===== src/rtl/gesture_score_sequencer.sv =====
// gesture_score_sequencer
// Runs one classification pass over the voxel-bin memory. It sweeps a shared
// cell address across the per-class weight ROMs and the voxel count buffer,
// multiply-accumulates one signed score per class, then selects the
// highest-scoring class and qualifies it against a programmable minimum.
//
// Ports:
//   clk, rst_n     clock, asynchronous active-low reset
//   start          one-cycle pass request, honoured only when idle
//   abort          cancel the pass in progress, no result produced
//   min_score      signed threshold for gesture_valid, sampled in ARGMAX
//   cell_addr      shared read address to weight ROMs and count buffer
//   rd_en          cell_addr is valid this cycle
//   weight_in      ROM outputs, class k at [k*WEIGHT_BITS +: WEIGHT_BITS]
//   count_in       voxel count, same one-cycle latency as the ROMs
//   busy           pass in progress (also freezes count buffer writes)
//   result_valid   one-cycle pulse when a new result is registered
//   gesture_class  winning class index
//   gesture_valid  best_score > min_score
//   best_score     winning accumulated score
module gesture_score_sequencer #(
  parameter int unsigned NUM_CELLS   = 1024,
  parameter int unsigned NUM_CLASSES = 4,
  parameter int unsigned WEIGHT_BITS = 8,
  parameter int unsigned COUNT_BITS  = 8,
  parameter int unsigned ACC_BITS    = 28
) (
  input  logic                                 clk,
  input  logic                                 rst_n,
  input  logic                                 start,
  input  logic                                 abort,
  input  logic signed [ACC_BITS-1:0]           min_score,
  output logic [$clog2(NUM_CELLS)-1:0]         cell_addr,
  output logic                                 rd_en,
  input  logic [NUM_CLASSES*WEIGHT_BITS-1:0]   weight_in,
  input  logic [COUNT_BITS-1:0]                count_in,
  output logic                                 busy,
  output logic                                 result_valid,
  output logic [$clog2(NUM_CLASSES)-1:0]       gesture_class,
  output logic                                 gesture_valid,
  output logic signed [ACC_BITS-1:0]           best_score
);

  localparam int unsigned ADDR_W = $clog2(NUM_CELLS);
  localparam int unsigned CLS_W  = $clog2(NUM_CLASSES);
  localparam int unsigned PROD_W = WEIGHT_BITS + COUNT_BITS + 1;
  localparam logic [ADDR_W-1:0] LAST_ADDR = ADDR_W'(NUM_CELLS - 1);

  typedef enum logic [1:0] {
    S_IDLE   = 2'd0,
    S_SWEEP  = 2'd1,
    S_DRAIN  = 2'd2,
    S_ARGMAX = 2'd3
  } state_t;

  state_t state_q, state_d;

  logic clear_acc;
  logic addr_load;
  logic addr_inc;
  logic do_result;

  // Read data arriving this cycle belongs to an address issued last cycle.
  logic data_vld_q;
  logic acc_en;

  logic signed [ACC_BITS-1:0] acc_q [NUM_CLASSES];
  logic signed [PROD_W-1:0]   prod  [NUM_CLASSES];

  logic [CLS_W-1:0]           win_idx;
  logic signed [ACC_BITS-1:0] win_val;
  logic                       win_ok;

  // State register
  always_ff @(posedge clk or negedge rst_n) begin
    if (!rst_n) state_q <= S_IDLE;
    else        state_q <= state_d;
  end

  // Next state and datapath strobes
  always_comb begin
    state_d   = state_q;
    clear_acc = 1'b0;
    addr_load = 1'b0;
    addr_inc  = 1'b0;
    do_result = 1'b0;
    case (state_q)
      S_IDLE: begin
        // abort beats a simultaneous start
        if (start && !abort) begin
          state_d   = S_SWEEP;
          clear_acc = 1'b1;
          addr_load = 1'b1;
        end
      end
      S_SWEEP: begin
        if (abort)                       state_d = S_IDLE;
        else if (cell_addr == LAST_ADDR) state_d = S_DRAIN;
        else                             addr_inc = 1'b1;
      end
      S_DRAIN: begin
        state_d = abort ? S_IDLE : S_ARGMAX;
      end
      S_ARGMAX: begin
        state_d   = S_IDLE;
        do_result = !abort;
      end
      default: state_d = S_IDLE;
    endcase
  end

  // Registered address/handshake outputs
  always_ff @(posedge clk or negedge rst_n) begin
    if (!rst_n) begin
      cell_addr  <= '0;
      rd_en      <= 1'b0;
      busy       <= 1'b0;
      data_vld_q <= 1'b0;
    end else begin
      if (addr_load)     cell_addr <= '0;
      else if (addr_inc) cell_addr <= cell_addr + ADDR_W'(1);
      rd_en      <= (state_d == S_SWEEP);
      busy       <= (state_d != S_IDLE);
      data_vld_q <= rd_en;
    end
  end

  // signed weight x zero-extended count; both operands widened to PROD_W first
  always_comb begin
    for (int k = 0; k < int'(NUM_CLASSES); k++) begin
      logic signed [PROD_W-1:0] w_ext;
      logic signed [PROD_W-1:0] c_ext;
      w_ext   = PROD_W'($signed(weight_in[k*WEIGHT_BITS +: WEIGHT_BITS]));
      c_ext   = $signed(PROD_W'(count_in));
      prod[k] = w_ext * c_ext;
    end
  end

  // Only accumulate while a pass is live, so data from an aborted read is dropped.
  assign acc_en = data_vld_q && ((state_q == S_SWEEP) || (state_q == S_DRAIN));

  // Per-class accumulators
  always_ff @(posedge clk or negedge rst_n) begin
    if (!rst_n) begin
      for (int k = 0; k < int'(NUM_CLASSES); k++) acc_q[k] <= '0;
    end else begin
      for (int k = 0; k < int'(NUM_CLASSES); k++) begin
        if (clear_acc)   acc_q[k] <= '0;
        else if (acc_en) acc_q[k] <= acc_q[k] + ACC_BITS'(prod[k]);
      end
    end
  end

  // Strict greater-than scan from class 0 so ties keep the lowest index.
  always_comb begin
    win_idx = '0;
    win_val = acc_q[0];
    for (int k = 1; k < int'(NUM_CLASSES); k++) begin
      if (acc_q[k] > win_val) begin
        win_idx = CLS_W'(k);
        win_val = acc_q[k];
      end
    end
    win_ok = (win_val > min_score);
  end

  // Result registers hold until the next result or reset
  always_ff @(posedge clk or negedge rst_n) begin
    if (!rst_n) begin
      result_valid  <= 1'b0;
      gesture_class <= '0;
      gesture_valid <= 1'b0;
      best_score    <= '0;
    end else begin
      result_valid <= do_result;
      if (do_result) begin
        gesture_class <= win_idx;
        gesture_valid <= win_ok;
        best_score    <= win_val;
      end
    end
  end

endmodule

===== config.mk =====
export PLATFORM = asap7
export DESIGN_NAME = gesture_score_sequencer
export DESIGN_NICKNAME = d
export VERILOG_FILES = /design/src/rtl/gesture_score_sequencer.sv
export SDC_FILE = /design/constraint.sdc
export NUM_CORES = 1
export LEC_CHECK = 0
export BUFFER_PORTS_ARGS = -buffer_cell BUFx2_ASAP7_75t_R
export CORE_UTILIZATION = 45
export CORNER = WC
export CTS_CLUSTER_DIAMETER = 30
export DETAILED_ROUTE_END_ITERATION = 16
export GPL_TIMING_DRIVEN = 0
export PLACE_DENSITY = 0.74
export SLEW_MARGIN = 10
export SYNTH_ARGS = -nofsm -noshare
export SYNTH_HDL_FRONTEND = slang
export SYNTH_SLANG_ARGS = --single-unit

===== constraint.sdc =====
# times in ps, capacitances in fF
create_clock -name clk -period 4720 [get_ports clk]
set_input_delay 236 -clock clk [delete_from_list [all_inputs] [get_ports clk]]
set_output_delay 236 -clock clk [all_outputs]
set_load 0.5 [all_outputs]

==> summary.txt <==
Clock network
  • H-tree levels: 4
  • CTS max path bufs: 2
  • Post-CTS Resized: 0
  • CTS clk-pin slew, worst paths: around 21 ps
  • Clock latency at the later pin of the worst-skew pair: 129 ps
  • CTS tree: built
  • Hold-fix buffers, CTS: 0
  • Clk sink count: between 150 and 200
  • Clock root cell: BUFx8
  • CTS buffer count: 17
  • Post-CTS setup buffers: 0

Place
  • I/O Buffers: 85
  • # placed instances: about 3600
  • Final HPWL DP: just over 8000 µm
  • Area after DPL: 388 µm²
  • Place WS: roughly 2600 ps
  • GPL Wtd Cong: about 0.64

Run
  • Maxcap violations: 0

Route
  • Avg WL per Cell: around 2.7 µm
  • Drt total wl: 9950 µm
  • DR vias/cell: 8.00
  • Number of DRC markers in iteration 0: between 600 and 700
  • Via count: 29100
  • First drt pass iteration count: 4
  • Remaining DRCs: 0
  • Post-route ant nets: 0

Finish
  • Final std cells w/o fill: between 3000 and 4000
  • Design area: about 400 µm²
  • Diodes inserted: 0
  • Share of layout cells above drive strength 1: 0.372
  • Nets: ~3600
  • Synth-to-Final Area Change: 8.34%

Floorplanning
  • I/O pins: approximately 120
  • Core Box Area: approximately 810 µm²
  • Die extent in x: 30.5 µm
  • Die height: 30.5 µm
  • Die area: 932 µm²
  • Initial Util: 0.454
  • Row count: around 110

Synth
  • Synth Instances: roughly 3100
  • Register area share after synthesis: 0.165
  • Largest family of logic cells by synthesized area: simple AND/OR/NAND/NOR gates
  • Avg Inst Size Synth: between 0.1 and 0.15 µm²
  • Async SR Flop Fraction: 1.00
  • Post-synth top flop: DFFASRHQNx1
  • Cell area after synthesis: approximately 370 µm²
  • Xor/xnor share of the synthesized area: 0.151
  • Synth Register Bits: roughly 160
  • Adder-Cell Fraction of Synth Area: 0.142
  • Netlist cell types: 47
  • Yosys warns: 1
  • Post-synthesis compound-gate area fraction: 0.189
  • Simple-gate share of the synthesized area: 0.259

Setup path
  • Slowest CP cell: FAx1
  • Crit. End Element: register
  • CP max FO: 10
  • CP required: just under 5000 ps
  • CP dominant cell by count: FAx1
  • CP Buf/Inv Count: 11
  • Critical Path Source Type: primary input
  • Slowest Stage Delay on Critical Path: about 120 ps
  • Worst Path Arrival: roughly 2100 ps
  • Top Family by Delay on Critical Path: adder cells
  • Crit path kind: in -> reg

STA
  • Final Hold Viols: 0
  • Final setup viols: 0
  • RSZ-0062 raised after global routing: false
  • Worst-margin pin slew: about 200 ps
  • Relative slew slack: 0.382
  • Worst Setup Slack, final: about 2700 ps
  • Fin Clk Skew: roughly 14 ps
  • Peak Freq: 494 MHz
  • Period utilization: 0.429
  • Min Tclk post-route: a little over 2000 ps
  • Final-report max-slew violation count: 0
  • Final TNS setup: 0 ps

Outcome
  • Status: complete, no violations

Global route
  • Total GRT Usage: 0.128
  • Vias in the first global route: about 25000
  • First-pass GRT wire length: 14700 µm
  • GRT overflow: 0
  • Largest net degree at the start of global routing: between 50 and 60

Min path
  • Hold WC Path Type: reg -> reg
## through the flow
step	hold WS [ps]	util
CTS	74.0	0.492
finish	69.2	0.492
detailed placement	78.9	0.482
global placement	79.4	0.480
global route	76.0	0.492
floorplan	71.3	-
## final timing paths
path / depth (start not counted) / to / start / slack (ps)
setup / recovery: 41 / acc_q[27] / count_in[0] / 2695
hold / removal: 1 / data_vld_q / rd_en / 69
setup reg to reg: 36 / acc_q[27] / acc_q[5] / 2925
hold reg to reg: 1 / data_vld_q / rd_en / 69
max in group asynchronous: 3 / cell_addr[3] / rst_n / 4435
min in group asynchronous: 1 / best_score[7] / rst_n / 109
## placed cells by master (no fill, tap or decap), types with 5 or more instances in the layout
cell         synthesis  routed
INVx1              441     441
AND2x2             279     279
XNOR2x2            260     260
BUFx2              174     258
AO21x1             240     240
NAND2x1            219     219
FAx1               203     203
AND3x1             161     161
DFFASRHQNx1        159     159
TIEHIx1              1     159
OR3x1              110     110
OA21x2              98      98
XOR2x2              83      83
MAJx2               80      80
NOR2x1              67      67
AND4x1              60      60
OAI21x1             59      59
OA211x2             55      55
OR2x2               50      50
AOI21x1             39      39
OR4x1               37      37
AO22x1              36      36
AO32x1              25      25
AO221x1             22      22
NAND3x1             18      18
BUFx16f              0      17
AOI22x1             15      15
BUFx3               11      11
AND5x1              10      10
NOR3x1               9       9
OAI22x1              9       9
OR5x1                8       8
BUFx6f               6       7
BUFx4f               6       7
AO211x2              7       7
OA22x2               7       7
AOI221x1             5       5
AOI211x1             5       5
## per-layer routing
metal / part of all wire / wire [µm] / GRT usage
M2: 0.34 / 3410 / 0.295
M3: 0.50 / 4960 / 0.265
M4: 0.14 / 1410 / 0.0432
M5: 0.016 / 161 / 0.0180
M6: 0.00010 / 1 / 0
M7: 0 / 0 / 0
## worst register-to-register path: cells and delay by family, from the launching register on
| kind | cells | stage delay, ps |
|---|---|---|
| adder cells (fa/ha/maj) | 12 | 735 |
| AO/OA/AOI/OAI | 9 | 362 |
| AND/OR/NAND/NOR | 6 | 245 |
| buffers and inverters | 7 | 165 |
| flip-flops | 1 | 136 |
| XOR/XNOR | 2 | 117 |
## sequential cells by signal, summed over array words and instances, names as in the netlist
signal / cells
rd_en: 1
gesture_valid: 1
busy: 1
data_vld_q: 1
result_valid: 1
cell_addr: 10
acc_q: 112
best_score: 28
gesture_class: 2
state_q: 2
## cell usage after synthesis, types with 59 or more instances
| cell type | count | area [µm²] |
|---|---|---|
| MAJx2 | 80 | 10.5 |
| OA21x2 | 98 | 10.0 |
| NOR2x1 | 67 | 5.86 |
| AO21x1 | 240 | 21.0 |
| AND4x1 | 60 | 6.12 |
| AND2x2 | 279 | 24.4 |
| AND3x1 | 161 | 14.1 |
| NAND2x1 | 219 | 19.2 |
| DFFASRHQNx1 | 159 | 60.3 |
| XOR2x2 | 83 | 13.3 |
| OAI21x1 | 59 | 6.88 |
| BUFx2 | 174 | 12.7 |
| XNOR2x2 | 260 | 41.7 |
| FAx1 | 203 | 41.4 |
| OR3x1 | 110 | 9.62 |
| INVx1 | 441 | 19.3 |
## area by class of cell
cell class | instances | area, µm²
tie | 159 | 6.95
inverter | 443 | 19.4
clock buffer | 19 | 5.72
clock inverter | 13 | 2.48
multi-input combinational | 2290 | 271
timing repair buffer | 90 | 7.76
sequential | 159 | 60.3
tap | 263 | 7.67
buffer | 197 | 15.2
fill | 4335 | 410
## logic make-up after synthesis
logic type	count (synthesis)
flops	159
buf+inv	640
compound gates	630
simple gates	1032
fa+ha+maj	283
other cells	1
xor+xnor	345
Power is not shown: default switching activity piles up to over one toggle a cycle in this logic, so the estimate is an artifact.
